$ cat config.mk
export PLATFORM = asap7
export DESIGN_NAME = seg7_scroll_mux
export DESIGN_NICKNAME = d
export VERILOG_FILES = /design/src/rtl/seg7_pkg.sv /design/src/rtl/seg7_glyph.sv /design/src/rtl/seg7_scroll_mux.sv
export SDC_FILE = /design/constraint.sdc
export NUM_CORES = 1
export LEC_CHECK = 0
export ABC_CLOCK_PERIOD_IN_PS = 400
export BUFFER_PORTS_ARGS = -buffer_cell BUFx2_ASAP7_75t_R
export CAP_MARGIN = 5
export CORE_UTILIZATION = 45
export CORNER = TC
export CTS_CLUSTER_DIAMETER = 8
export DETAILED_ROUTE_END_ITERATION = 8
export MAX_ROUTING_LAYER = M5
export PLACE_DENSITY = 0.64
export RECOVER_POWER = 50
export SYNTH_ARGS = -nofsm -noshare
export SYNTH_HDL_FRONTEND = slang
export SYNTH_SLANG_ARGS = --single-unit
$ cat constraint.sdc
# times in ps, capacitances in fF
create_clock -name clk -period 400 [get_ports clk]
set_input_delay 60 -clock clk [delete_from_list [all_inputs] [get_ports clk]]
set_output_delay 60 -clock clk [all_outputs]
set_load 1 [all_outputs]
$ cat src/rtl/seg7_pkg.sv
// seg7_pkg: shared glyph codes, segment patterns and default message for
// the scrolling 7-segment driver.
//   glyph_t      - 4-bit glyph code
//   BLANK..I     - glyph code constants
//   SEG_*        - segment patterns {g,f,e,d,c,b,a}, active-high
//   DEFAULT_MSG  - "CLAUDIA", entry 0 in bits [3:0]
package seg7_pkg;

    typedef logic [3:0] glyph_t;

    localparam glyph_t BLANK = 4'd0;
    localparam glyph_t C     = 4'd1;
    localparam glyph_t L     = 4'd2;
    localparam glyph_t A     = 4'd3;
    localparam glyph_t U     = 4'd4;
    localparam glyph_t D     = 4'd5;
    localparam glyph_t I     = 4'd6;

    localparam logic [6:0] SEG_BLANK = 7'b0000000;
    localparam logic [6:0] SEG_C     = 7'b0111001;
    localparam logic [6:0] SEG_L     = 7'b0111000;
    localparam logic [6:0] SEG_A     = 7'b1110111;
    localparam logic [6:0] SEG_U     = 7'b0111110;
    localparam logic [6:0] SEG_D     = 7'b0111111;
    localparam logic [6:0] SEG_I     = 7'b0000110;

    localparam int DEFAULT_MSG_LEN = 7;
    localparam logic [DEFAULT_MSG_LEN*4-1:0] DEFAULT_MSG = {A, I, D, U, A, L, C};

endpackage

$ cat src/rtl/seg7_glyph.sv
// seg7_glyph: combinational glyph-code to segment decoder.
//   code_i - glyph code
//   seg_o  - segments {g,f,e,d,c,b,a}, active-high; unknown codes are dark
module seg7_glyph
    import seg7_pkg::*;
(
    input  glyph_t     code_i,
    output logic [6:0] seg_o
);

    always_comb begin
        seg_o = SEG_BLANK;
        case (code_i)
            C:       seg_o = SEG_C;
            L:       seg_o = SEG_L;
            A:       seg_o = SEG_A;
            U:       seg_o = SEG_U;
            D:       seg_o = SEG_D;
            I:       seg_o = SEG_I;
            default: seg_o = SEG_BLANK;
        endcase
    end

endmodule

$ cat src/rtl/seg7_scroll_mux.sv
// seg7_scroll_mux: time-multiplexed scrolling driver for a row of 7-segment
// digits. The visible window walks a ring of MSG glyphs followed by
// NUM_DIGITS blanks.
//   clk, rst_n    - clock, asynchronous active-low reset
//   en            - display enable (0: everything holds, outputs dark)
//   scroll_en     - allow scroll steps (sampled at the step edge only)
//   dir           - 0: pos+1 (scroll left), 1: pos-1 (scroll right)
//   seg           - registered segments {g,f,e,d,c,b,a}, active-high
//   an            - registered one-hot digit select, polarity AN_ACTIVE_LOW
//   pos           - window start index into the ring
//   wrap          - one-cycle pulse after a step that wraps pos
module seg7_scroll_mux
    import seg7_pkg::*;
#(
    parameter int                       NUM_DIGITS    = 4,
    parameter int                       MSG_LEN       = DEFAULT_MSG_LEN,
    parameter logic [MSG_LEN*4-1:0]     MSG           = DEFAULT_MSG,
    parameter int                       SCAN_DIV      = 1000,
    parameter int                       SCROLL_FRAMES = 50,
    parameter bit                       AN_ACTIVE_LOW = 1'b1
) (
    input  logic                                          clk,
    input  logic                                          rst_n,
    input  logic                                          en,
    input  logic                                          scroll_en,
    input  logic                                          dir,
    output logic [6:0]                                    seg,
    output logic [NUM_DIGITS-1:0]                         an,
    output logic [$clog2(MSG_LEN+NUM_DIGITS)-1:0]         pos,
    output logic                                          wrap
);

    localparam int RING = MSG_LEN + NUM_DIGITS;
    localparam int PW   = $clog2(RING);
    localparam int SW   = $clog2(SCAN_DIV);
    localparam int DW   = (NUM_DIGITS > 1) ? $clog2(NUM_DIGITS) : 1;
    localparam int FW   = (SCROLL_FRAMES > 1) ? $clog2(SCROLL_FRAMES) : 1;

    localparam logic [SW-1:0]         SCAN_LAST  = SW'(SCAN_DIV - 1);
    localparam logic [DW-1:0]         DIG_LAST   = DW'(NUM_DIGITS - 1);
    localparam logic [FW-1:0]         FRAME_LAST = FW'(SCROLL_FRAMES - 1);
    localparam logic [PW-1:0]         POS_LAST   = PW'(RING - 1);
    localparam logic [PW:0]           RING_W     = (PW+1)'(RING);
    localparam logic [NUM_DIGITS-1:0] AN_OFF     = AN_ACTIVE_LOW ? {NUM_DIGITS{1'b1}} : '0;

    logic [SW-1:0]         scan_q, scan_d;
    logic [DW-1:0]         dig_q, dig_d;
    logic [FW-1:0]         frame_q, frame_d;
    logic [PW-1:0]         pos_q, pos_d;
    logic                  wrap_q, wrap_d;
    logic [6:0]            seg_q, seg_d;
    logic [NUM_DIGITS-1:0] an_q, an_d;

    glyph_t                ring [RING];
    logic [PW:0]           sum;
    logic [PW-1:0]         idx;
    logic                  scan_last, frame_end, step;

    // Message glyphs followed by the blank gap.
    always_comb begin
        for (int i = 0; i < RING; i++) begin
            ring[i] = (i < MSG_LEN) ? MSG[i*4 +: 4] : BLANK;
        end
    end

    // pos + digit is below 2*RING, so a single conditional subtract wraps it.
    always_comb begin
        sum = {1'b0, pos_q} + (PW+1)'(dig_q);
        idx = (sum >= RING_W) ? PW'(sum - RING_W) : PW'(sum);
    end

    seg7_glyph u_glyph (
        .code_i (ring[idx]),
        .seg_o  (seg_d)
    );

    always_comb begin
        scan_last = (scan_q == SCAN_LAST);
        frame_end = scan_last && (dig_q == DIG_LAST);
        step      = frame_end && (frame_q == FRAME_LAST) && scroll_en;

        scan_d  = scan_last ? '0 : scan_q + 1'b1;
        dig_d   = dig_q;
        if (scan_last) dig_d = (dig_q == DIG_LAST) ? '0 : dig_q + 1'b1;
        frame_d = frame_q;
        if (frame_end) frame_d = (frame_q == FRAME_LAST) ? '0 : frame_q + 1'b1;

        pos_d  = pos_q;
        wrap_d = 1'b0;
        if (step) begin
            if (!dir) begin
                pos_d  = (pos_q == POS_LAST) ? '0 : pos_q + 1'b1;
                wrap_d = (pos_q == POS_LAST);
            end else begin
                pos_d  = (pos_q == '0) ? POS_LAST : pos_q - 1'b1;
                wrap_d = (pos_q == '0);
            end
        end

        an_d = NUM_DIGITS'(1) << dig_q;
        if (AN_ACTIVE_LOW) an_d = ~an_d;
    end

    // seg and an are loaded from the same pre-edge digit/pos so they always
    // switch together; a step at digit wrap lands with digit 0 on the next edge.
    always_ff @(posedge clk or negedge rst_n) begin
        if (!rst_n) begin
            scan_q  <= '0;
            dig_q   <= '0;
            frame_q <= '0;
            pos_q   <= '0;
            wrap_q  <= 1'b0;
            seg_q   <= '0;
            an_q    <= AN_OFF;
        end else if (!en) begin
            wrap_q  <= 1'b0;
            seg_q   <= '0;
            an_q    <= AN_OFF;
        end else begin
            scan_q  <= scan_d;
            dig_q   <= dig_d;
            frame_q <= frame_d;
            pos_q   <= pos_d;
            wrap_q  <= wrap_d;
            seg_q   <= seg_d;
            an_q    <= an_d;
        end
    end

    assign seg  = seg_q;
    assign an   = an_q;
    assign pos  = pos_q;
    assign wrap = wrap_q;

endmodule

$ cat asap7_excerpts/config.mk
# Excerpt of asap7/config.mk
# A value set with ?= is a default, which the design's own settings replace.
export DONT_USE_CELLS          = *x1p*_ASAP7* *xp*_ASAP7*
export DONT_USE_CELLS          += SDF* ICG*
export IO_PLACER_H             ?= M4
export IO_PLACER_V             ?= M5
export PLACE_DENSITY ?= 0.60
export MIN_ROUTING_LAYER       ?= M2
export MIN_CLK_ROUTING_LAYER   ?= M4
export MAX_ROUTING_LAYER       ?= M7
$ cat asap7_excerpts/tech.lef
# Excerpt of asap7/lef/asap7_tech_1x_201209.lef
LAYER M1
  TYPE ROUTING ;
  DIRECTION VERTICAL ;
  PITCH 0.036 ;
  WIDTH 0.018 ;
END M1
LAYER M2
  TYPE ROUTING ;
  DIRECTION HORIZONTAL ;
  WIDTH 0.018 ;
  PITCH 0.045 0.036 ;
END M2
LAYER M3
  TYPE ROUTING ;
  DIRECTION VERTICAL ;
  PITCH 0.036 ;
  WIDTH 0.018 ;
END M3
LAYER M4
  TYPE ROUTING ;
  DIRECTION HORIZONTAL ;
  PITCH 0.048 ;
  WIDTH 0.024 ;
END M4
LAYER M5
  TYPE ROUTING ;
  DIRECTION VERTICAL ;
  PITCH 0.048 ;
  WIDTH 0.024 ;
END M5
LAYER M6
  TYPE ROUTING ;
  DIRECTION HORIZONTAL ;
  PITCH 0.064 ;
  WIDTH 0.032 ;
END M6
LAYER M7
  TYPE ROUTING ;
  DIRECTION VERTICAL ;
  PITCH 0.064 ;
  WIDTH 0.032 ;
  TYPE ROUTING ;
  DIRECTION VERTICAL ;
END M7
# Excerpt of asap7/lef/asap7sc7p5t_28_R_1x_220121a.lef
SITE asap7sc7p5t
  CLASS CORE ;
  SIZE 0.054 BY 0.270 ;
END asap7sc7p5t
$ cat asap7_excerpts/setRC.tcl
# Excerpt of asap7/setRC.tcl
# Resistance in kohm and capacitance in fF, per um of wire. Final timing uses extracted values instead.
set_layer_rc -layer M2 -resistance 4.62311E-02 -capacitance 1.84542E-01
set_layer_rc -layer M3 -resistance 3.63251E-02 -capacitance 1.53955E-01
set_layer_rc -layer M4 -resistance 2.03083E-02 -capacitance 1.89434E-01
set_layer_rc -layer M5 -resistance 1.93005E-02 -capacitance 1.71593E-01
set_layer_rc -layer M6 -resistance 1.18619E-02 -capacitance 1.76146E-01
set_layer_rc -layer M7 -resistance 1.25311E-02 -capacitance 1.47030E-01
set_wire_rc -signal -resistance 3.23151E-02 -capacitance 1.73323E-01
set_wire_rc -clock -resistance 5.13971E-02 -capacitance 1.44549E-01
$ cat asap7_excerpts/cells.lib
/* Parts of the Liberty data used for synthesis and timing (excerpt, values as in the source).
   Cells: for some kinds of gate, the type with the most instances after synthesis. Some cells of
   the worst setup path after synthesis are included. Some of that path's arcs have their delay
   table, with only the index points near the path's slews and loads. Of an arc's conditions, only
   those that set its delay on the path are kept. Units and nominal conditions, the same in each
   file, are given once. Everything else is left out. */
/* asap7/lib/NLDM/asap7sc7p5t_INVBUF_RVT_TT_nldm_220122.lib.gz */
library (asap7sc7p5t_INVBUF_RVT_TT_nldm_211120) {
  delay_model : table_lookup;
  capacitive_load_unit (1,ff);
  leakage_power_unit : "1pW";
  time_unit : "1ps";
  voltage_unit : "1V";
  nom_temperature : 25;
  nom_voltage : 0.7;
  operating_conditions (PVT_0P7V_25C) {
    process : 1;
    temperature : 25;
    voltage : 0.7;
  }
  lu_table_template (delay_template_7x7_x1) {
    variable_1 : input_net_transition;
    variable_2 : total_output_net_capacitance;
  }
  cell (BUFx2_ASAP7_75t_R) {
    area : 0.0729;
    pin (Y) {
      direction : output;
      function : "A";
      timing () {
        related_pin : "A";
        timing_sense : positive_unate;
        timing_type : combinational;
        cell_rise (delay_template_7x7_x1) {
          index_1 ("20, 40");
          index_2 ("2.88, 5.76, 11.52, 23.04");
          values ( \
            "25.515, 31.5351, 43.0399, 65.9169", \
            "31.04, 37.1229, 48.6769, 71.4952" \
          );
        }
      }
    }
    pin (A) {
      direction : input;
      capacitance : 0.534279;
    }
  }
  cell (INVx1_ASAP7_75t_R) {
    area : 0.04374;
    leakage_power () {
      value : 51.1588;
    }
    pin (Y) {
      direction : output;
      function : "!A";
      timing () {
        related_pin : "A";
        timing_sense : negative_unate;
        timing_type : combinational;
        cell_rise (delay_template_7x7_x1) {
          index_1 ("20, 40, 80");
          index_2 ("2.88, 5.76");
          values ( \
            "21.1646, 32.4575", \
            "28.2361, 39.9619", \
            "38.7407, 54.3196" \
          );
        }
      }
    }
    pin (A) {
      direction : input;
      capacitance : 0.619928;
    }
  }
}
/* asap7/lib/NLDM/asap7sc7p5t_OA_RVT_TT_nldm_211120.lib.gz */
library (asap7sc7p5t_OA_RVT_TT_nldm_211120) {
  cell (OA21x2_ASAP7_75t_R) {
    area : 0.10206;
    leakage_power () {
      value : 177.822;
    }
    pin (Y) {
      direction : output;
      function : "(A1 * B) + (A2 * B)";
    }
    pin (A1) {
      direction : input;
      capacitance : 0.554684;
    }
    pin (A2) {
      direction : input;
      capacitance : 0.584891;
    }
    pin (B) {
      direction : input;
      capacitance : 0.572654;
    }
  }
}
/* asap7/lib/NLDM/asap7sc7p5t_SEQ_RVT_TT_nldm_220123.lib */
library (asap7sc7p5t_SEQ_RVT_TT_nldm_220123) {
  lu_table_template (delay_template_7x7) {
    variable_1 : input_net_transition;
    variable_2 : total_output_net_capacitance;
  }
  cell (DFFASRHQNx1_ASAP7_75t_R) {
    area : 0.37908;
    leakage_power () {
      value : 288.555;
    }
    pin (QN) {
      direction : output;
      function : "IQN";
      timing () {
        related_pin : "CLK";
        timing_sense : non_unate;
        timing_type : rising_edge;
        cell_rise (delay_template_7x7) {
          index_1 ("5, 10");
          index_2 ("0.72, 1.44, 2.88");
          values ( \
            "51.286, 56.4726, 65.0016", \
            "53.0107, 58.1956, 66.7304" \
          );
        }
      }
    }
    pin (CLK) {
      direction : input;
      capacitance : 0.462899;
    }
    pin (D) {
      direction : input;
      capacitance : 0.561679;
    }
    pin (RESETN) {
      direction : input;
      capacitance : 0.73979;
    }
    pin (SETN) {
      direction : input;
      capacitance : 1.07945;
    }
    ff (IQN,IQNN) {
      clear : "!SETN";
      clocked_on : "CLK";
      next_state : "!D";
      preset : "!RESETN";
    }
  }
}
/* asap7/lib/NLDM/asap7sc7p5t_SIMPLE_RVT_TT_nldm_211120.lib.gz */
library (asap7sc7p5t_SIMPLE_RVT_TT_nldm_211120) {
  lu_table_template (delay_template_7x7_x1) {
    variable_1 : input_net_transition;
    variable_2 : total_output_net_capacitance;
  }
  cell (AND2x2_ASAP7_75t_R) {
    area : 0.08748;
    pin (Y) {
      direction : output;
      function : "(A * B)";
      timing () {
        related_pin : "A";
        timing_sense : positive_unate;
        timing_type : combinational;
        cell_rise (delay_template_7x7_x1) {
          index_1 ("5, 10, 20, 40, 80");
          index_2 ("1.44, 2.88");
          values ( \
            "19.6216, 23.2398", \
            "20.8447, 24.452", \
            "23.1758, 26.7769", \
            "27.0086, 30.6699", \
            "32.5151, 36.3332" \
          );
        }
      }
    }
    pin (A) {
      direction : input;
      capacitance : 0.483326;
    }
    pin (B) {
      direction : input;
      capacitance : 0.526322;
    }
  }
  cell (FAx1_ASAP7_75t_R) {
    area : 0.20412;
    pin (CON) {
      direction : output;
      function : "(!A * !B) + (!A * !CI) + (!B * !CI)";
    }
    pin (SN) {
      direction : output;
      function : "(A * B * !CI) + (A * !B * CI) + (!A * B * CI) + (!A * !B * !CI)";
      timing () {
        related_pin : "CON";
        timing_sense : negative_unate;
        timing_type : combinational_fall;
        when : "(A * B * !CI)";
        cell_fall (delay_template_7x7_x1) {
          index_1 ("40, 80");
          index_2 ("0.72, 1.44");
          values ( \
            "18.2866, 23.1746", \
            "23.8213, 30.5483" \
          );
        }
      }
    }
    pin (A) {
      direction : input;
      capacitance : 1.82696;
    }
    pin (B) {
      direction : input;
      capacitance : 1.99671;
    }
    pin (CI) {
      direction : input;
      capacitance : 1.49446;
    }
  }
  cell (NOR2x1_ASAP7_75t_R) {
    area : 0.08748;
    pin (Y) {
      direction : output;
      function : "(!A * !B)";
      timing () {
        related_pin : "B";
        timing_sense : negative_unate;
        timing_type : combinational;
        cell_fall (delay_template_7x7_x1) {
          index_1 ("10, 20, 40, 80");
          index_2 ("1.44, 2.88");
          values ( \
            "11.5417, 16.4448", \
            "14.8341, 19.867", \
            "19.5744, 26.2043", \
            "25.9605, 35.1044" \
          );
        }
      }
    }
    pin (A) {
      direction : input;
      capacitance : 1.00136;
    }
    pin (B) {
      direction : input;
      capacitance : 1.01718;
    }
  }
  cell (OR3x1_ASAP7_75t_R) {
    area : 0.08748;
    leakage_power () {
      value : 98.7865;
    }
    pin (Y) {
      direction : output;
      function : "(A) + (B) + (C)";
    }
    pin (A) {
      direction : input;
      capacitance : 0.591509;
    }
    pin (B) {
      direction : input;
      capacitance : 0.553062;
    }
    pin (C) {
      direction : input;
      capacitance : 0.553348;
    }
  }
  cell (OR5x1_ASAP7_75t_R) {
    area : 0.11664;
    pin (Y) {
      direction : output;
      function : "(A) + (B) + (C) + (D) + (E)";
      timing () {
        related_pin : "C";
        timing_sense : positive_unate;
        timing_type : combinational;
        cell_rise (delay_template_7x7_x1) {
          index_1 ("5, 10");
          index_2 ("0.72, 1.44, 2.88");
          values ( \
            "18.2936, 21.5809, 27.5738", \
            "19.8963, 23.1586, 29.1489" \
          );
        }
      }
    }
    pin (A) {
      direction : input;
      capacitance : 0.516661;
    }
    pin (B) {
      direction : input;
      capacitance : 0.469667;
    }
    pin (C) {
      direction : input;
      capacitance : 0.468006;
    }
    pin (D) {
      direction : input;
      capacitance : 0.468636;
    }
    pin (E) {
      direction : input;
      capacitance : 0.505944;
    }
  }
}
---- Word-level counts from Yosys, hierarchy flattened ----
Memory sizes are Yosys's and may differ from the RTL's.
Cells that the tools add are included.
cells by class
  $add $sub $neg .......................... 7
  multiply operators ...................... 0
  div/mod/pow operators ................... 0
  magnitude comparators ................... 2
  equality and inequality tests ........... 10
  shift-type cells ........................ 1
  muxes and demuxes ....................... 15
  bitwise logic cells ..................... 2
  reductions and logical operators ........ 7
operators with widths
  kind                   number
  $pmux 7 s6             1
  $mux 4                 7
  $eq 4x3->1 const B     3
  $add 10x1->10 const B  1
  $eq 10x10->1 const B   1
  $mux 10                1
  $eq 4x2->1 const B     2
  $mux 7                 1
  $add 6x1->6 const B    1
  $eq 6x6->1 const B     1
  $mux 6                 1
  $reduce_and 2->1       3
  $add 4x2->5            1
  $ge 5x4->1 const B     1
  $ge 5x5->1 const B     1
  $not 4->5              1
  $add 4x1->4 const B    1
  $eq 4x1->1 const B     1
  $eq 4x4->1 const B     1
  $logic_not 4->1        1
  $not 4->4              1
  $shl 1x2->4 const A    1
  $sub 4x1->4 const B    1
  $sub 4x4->4 const B    1
  other kinds (5)        9
storage, ports and cells
  register bits after elaboration ......... 34
  latch bits .............................. 0
  memory bits (writable) .................. 0
  bits in read-only memories .............. 64
  input port bits ......................... 5
  output and inout bits ................... 16
  memories kept ........................... 1
memory list
  name             words  bits a word  read ports  clocked after Yosys merged registers in  wr ports  line                   text
  (no name shown)  16     4            1           0                                        0         seg7_scroll_mux.sv:73  .code_i (ring[idx]),

---- Logic depth before layout (Yosys ltp) ----
  depth after elaboration ................. 10
  gate-level depth with buffers ........... 9
  depth with buffers taken out ............ 7

---- Modules after synthesis ----
From an unflattened synthesis, not the netlist that was laid out.
unflattened totals
  cell total of the unflattened synthesis .. 215
  area, all modules ....................... 29.904 um^2
modules (own cells, without submodules)
  module           instances  cells each  area each (um^2)  sequential area each (um^2)
  seg7_scroll_mux  1          202         28.562            12.889
  seg7_glyph       1          13          1.341             0.000

---- Least setup slack after synthesis ----
No wires, ideal clock.
  path kind ............................... reg-to-reg
  from .................................... reg pos_q[0] (netlist: pos[0])
  to ...................................... reg seg_q[3] (netlist: seg[3])
  arrival ................................. 332.2 ps
  required time ........................... 381.3 ps
  slack ................................... 49.1 ps
  cell stages (with the launch flop) ...... 10
  path buffers ............................ 2
  clock period less this slack ............ 350.9 ps
  cell sequence ........................... DFFASRHQNx1 > BUFx2 > NOR2x1 > FAx1 > BUFx2 > INVx1 > AND2x2 > OR5x1 > AND4x1 > AND2x2
between the ends
  word-level cells in the longest chain between the ends .. 10
  elaborated cells on any way between the ends .. 16
  classes of those cells .................. add/sub (2); order compare (1); eq/ne (6); mux (5); bitwise (1); memory (1)
ends and longest elaborated chain
  what                                            line                    text
  start: declaration                              seg7_scroll_mux.sv:49   logic [PW-1:0] pos_q, pos_d;
  start signal: assignment                        seg7_scroll_mux.sv:123  pos_q <= pos_d;
  $add 4x2->5 (*)                                 seg7_scroll_mux.sv:68   sum = {1'b0, pos_q} + (PW+1)'(dig_q);
  $sub 4x4->4 or $ge 5x4->1 (tied branches)       seg7_scroll_mux.sv:69   idx = (sum >= RING_W) ? PW'(sum - RING_W) : PW'(sum);
  $mux 4 (*)                                      seg7_scroll_mux.sv:69
  $not 4->5 (not written as such) (*)             seg7_scroll_mux.sv:73
  $mem_v2 16x4 (*)                                -
  $mux 4 (not written as such) (*) (2 in series)  seg7_scroll_mux.sv:73
  $eq 4x3->1, or another cell as far along        seg7_glyph.sv:13        case (code_i)
  $pmux 7 s6 (*)                                  seg7_glyph.sv:13
  $mux 7 (*)                                      seg7_scroll_mux.sv:115  end else if (!en) begin
  end signal: assignment                          seg7_scroll_mux.sv:125  seg_q <= seg_d;
  end: declaration                                seg7_scroll_mux.sv:51   logic [6:0] seg_q, seg_d;
Mark *: on every way between the ends. The rest lies on a longest branch, timed or not. The select of a mux whose other input is x is not followed.
A chain may end at the register's enable or synchronous reset.

---- Worst setup path after layout ----
  from .................................... reg pos_q[1] (netlist: pos[1])
  to ...................................... reg seg_q[3] (netlist: seg[3])
The elaborated chain is that of the path after synthesis.

---- Cells and area after synthesis, for the excerpt's cell types ----
cells by type
  cell              number  area of all instances (um^2)
  DFFASRHQNx1       32      12.131
  INVx1             24      1.050
  OR3x1             16      1.400
  OA21x2            13      1.327
  NOR2x1            9       0.787
  BUFx2             9       0.656
  AND2x2            8       0.700
  OR5x1             4       0.467
  FAx1              1       0.204
  other types (20)  85      9.594
  all cells         201     28.314

---- Slew, load and delay along the worst setup path after synthesis ----
No wires, ideal clock.
launch
  path kind ............................... reg-to-reg
  launch clock arrival .................... 0.0 ps
arcs
  cell         pins       transitions   slew at the input (ps)  fanout  load capacitance (fF)  cell delay (ps)  output arrival (ps)
  DFFASRHQNx1  CLK -> QN  rise -> rise  0.0                     3       2.45                   60.7             60.7
  BUFx2        A -> Y     rise -> rise  35.4                    10      6.83                   38.0             98.7
  NOR2x1       B -> Y     rise -> fall  33.9                    1       1.49                   18.4             117.0
  FAx1         CI -> CON  fall -> rise  20.9                    5       3.16                   42.9             160.0
  FAx1         CON -> SN  rise -> fall  75.1                    1       0.53                   21.5             181.4
  BUFx2        A -> Y     fall -> fall  28.0                    7       4.97                   33.3             214.7
  INVx1        A -> Y     fall -> rise  21.4                    6       3.23                   23.0             237.7
  AND2x2       A -> Y     rise -> rise  32.3                    1       0.46                   23.1             260.8
  OR5x1        C -> Y     rise -> rise  8.2                     1       0.57                   18.6             279.4
  AND4x1       D -> Y     rise -> rise  10.2                    2       1.04                   32.4             311.8
  AND2x2       A -> Y     rise -> rise  17.5                    1       0.56                   20.4             332.2
end of the path
  arrival ................................. 332.2 ps
  required time ........................... 381.3 ps
  slack ................................... 49.1 ps

==> reports/qor.csv <==
metric,value,unit
grt_max_degree,33,
hpwlAfterDp,336,um
cts_buffer_depth,2,
insertion_delay,50,ps
r2r_slack,76,ps
synth-seq-area-share,0.428,
p_switching,82.4,uW
initial_core_util,0.459,
path_clk_slew,31,ps
post-cts-setup-buffer-count,0,
cts_hold_buffers,0,
cts_resized,0,
fmax,3.09,GHz
internal_power,166,uW
hold_viol,0,
die_w,9.93,um
place.gp.congestion,0.539,
fin_skew,5.33,ps
cp-start-kind,flop,
worstHoldPathType,in2async,
grt_util_all_layers,0.0776,
drt_iter0_drc,25,
overflow,0,
yosys_register_bits,32,
drv_cap,0,
r2r-start,pos[1],
drive_gt1_frac,0.320,
diodes,0,
crit_type,reg2reg,
yosys_warnings,1,
use_m4,0.0194,
power_frac_seq,0.482,
cp-startpoint,pos[1],
cts_inserted_buffers,5,
synth_top_area_share,0.428,
synthFlopType,DFFASRHQNx1,
slew_headroom,0.540,
gr-usage-m3,0.116,
totalWireLength,457,um
synth_cell_types,29,
comb_power_share,0.293,
min_period,324,ps
required,433,ps
cts.sinks,32,
io_pins,21,
synth_top_area_cell,DFFASRHQNx1,
setup_tns,0,ps
rsz0062_at_grt,false,
die_area,98.6,um^2
clkPwrFrac,0.225,
syn-cell-area,28.3,um^2
worst_setup_path_end_kind,flop,
grtUsagem2,0.140,
cts_tree,built,
antenna_left,0,
crit_end,seg[3],
drt-vias-per-instance,6.11,
die_h,9.93,um
yosys-top-cells-area,"DFFASRHQNx1, OR3x1, OA21x2",
row_count,29,
final_core_util,0.534,
syn_area_per_cell,0.141,um^2
post_drt_wl_per_cell,1.47,um
period_share,0.809,
power_density,7540,nW/um^2
drv_slew,0,
setup_viol,0,
coreArea,61.7,um^2
areaGrowthSynthToFinish,16.5,%
synth_most_common_cell,DFFASRHQNx1,
regArea,12.1,um^2
multi_input_comb_area,14.1,um^2
synthesis.instances,201,
r2r-end,seg[3],
cp_max_fo,6,
route.detailed.drc,0,
drtPass1Iterations,3,
grt_pass1_wl,786,um
n_fill_cell,364,
p_leak,0.0215,uW
critical_path_arrival,357,ps
reg2regPathDepth,7,
dr_total_vias,1900,
switching_share,0.331,
portBuffers,20,
root_buffer,BUFx2,
grt_pass1_vias,1765,
synth_common_cells,"DFFASRHQNx1, INVx1, OR3x1",
num-nets-final,259,
htree_levels,2,
tightest_slew,147,ps
ir_worst_vdd,0.00169,V
async_flop_share,1.00,
status,"complete, no violations",
grt_busiest_layer,M2,
how the worst min path moves through the flow:
stage / start / to / slack (ps) / cells after the start
final: rst_n / scan_q[3] / 28 / 1
after global routing: en / seg[0] / 31 / 2
after CTS: rst_n / scan_q[4] / 32 / 1
after detailed placement: scan_q[1] / scan_q[1] / 72 / 2
after global placement: scan_q[1] / scan_q[1] / 72 / 2
after floorplan: rst_n / an[0] / 33 / 0
critical path, stage by stage (launching register included):
cell and delay (ps):
DFFASRHQNx1 63, INVx1 28, FAx1 83, INVx1 35, AND2x2 25, OR5x1 19, AND4x1 33, AND2x2 21
sequential cells by signal, summed over array words and instances (netlist names):
name / count
pos: 4
dig_q: 2
an: 4
seg: 5
wrap: 1
scan_q: 10
frame_q: 6
layer usage:
metal	routed length, um	part of all wire
M7	0	0
M6	0	0
M5	9	0.020
M2	183	0.40
M4	40	0.088
M3	224	0.49
through the flow:
stage | power (uW) | setup slack [ps] | hold slack [ps] | instances | instance area (um^2)
6_report | 249 | 76.3 | 28.3 | 311 | 33.0
3_3_place_gp | 195 | 87.4 | 72.4 | 304 | 32.4
3_5_place_dp | 195 | 83.1 | 72.3 | 304 | 32.4
2_1_floorplan | 183 | 49.1 | 33.3 | 232 | 29.7
4_1_cts | 251 | 77.1 | 31.6 | 311 | 33.0
5_1_grt | 258 | 65.5 | 30.8 | 311 | 33.0
logic make-up (layout without fill, tap and decap cells):
family,count (synthesis),in the layout,share of synthesized area
AO/OA/AOI/OAI,40,40,0.158
XOR/XNOR,15,15,0.0850
adder cells (fa/ha/maj),1,1,0.00721
buffers and inverters,37,58,0.0726
flip-flops,32,32,0.428
other,1,32,0.00154
AND/OR/NAND/NOR,75,75,0.248
area by class of cell:
class	instances	share of cell area
Multi-Input combinational cell	131	0.427
Timing Repair Buffer	25	0.0570
Inverter	26	0.0354
Sequential cell	32	0.368
Clock buffer	7	0.0194
Tie cell	32	0.0424
Tap cell	58	0.0513
cell usage in the layout (no fill, tap or decap), types with 5 or more instances in the layout:
cell type	count
OA21x2	13
BUFx2	27
TIEHIx1	32
OR3x1	16
XNOR2x2	7
NOR2x1	9
XOR2x2	8
OAI21x1	8
AO21x1	9
INVx1	24
AND3x1	11
OR4x1	10
OR2x2	6
AND2x2	8
DFFASRHQNx1	32
NAND2x1	5
power by group through the flow:
| stage | Combinational, uW | Clock (uW) | Sequential [uW] |
|---|---|---|---|
| 2_1_floorplan | 62.9 | 0 | 120 |
| 3_3_place_gp | 72.2 | 0 | 123 |
| 3_5_place_dp | 72.7 | 0 | 123 |
| 4_1_cts | 72.9 | 57.8 | 120 |
| 5_1_grt | 76.6 | 60.2 | 122 |
| 6_report | 72.9 | 56.0 | 120 |
Note: power is estimated with default switching activity, not from simulation.
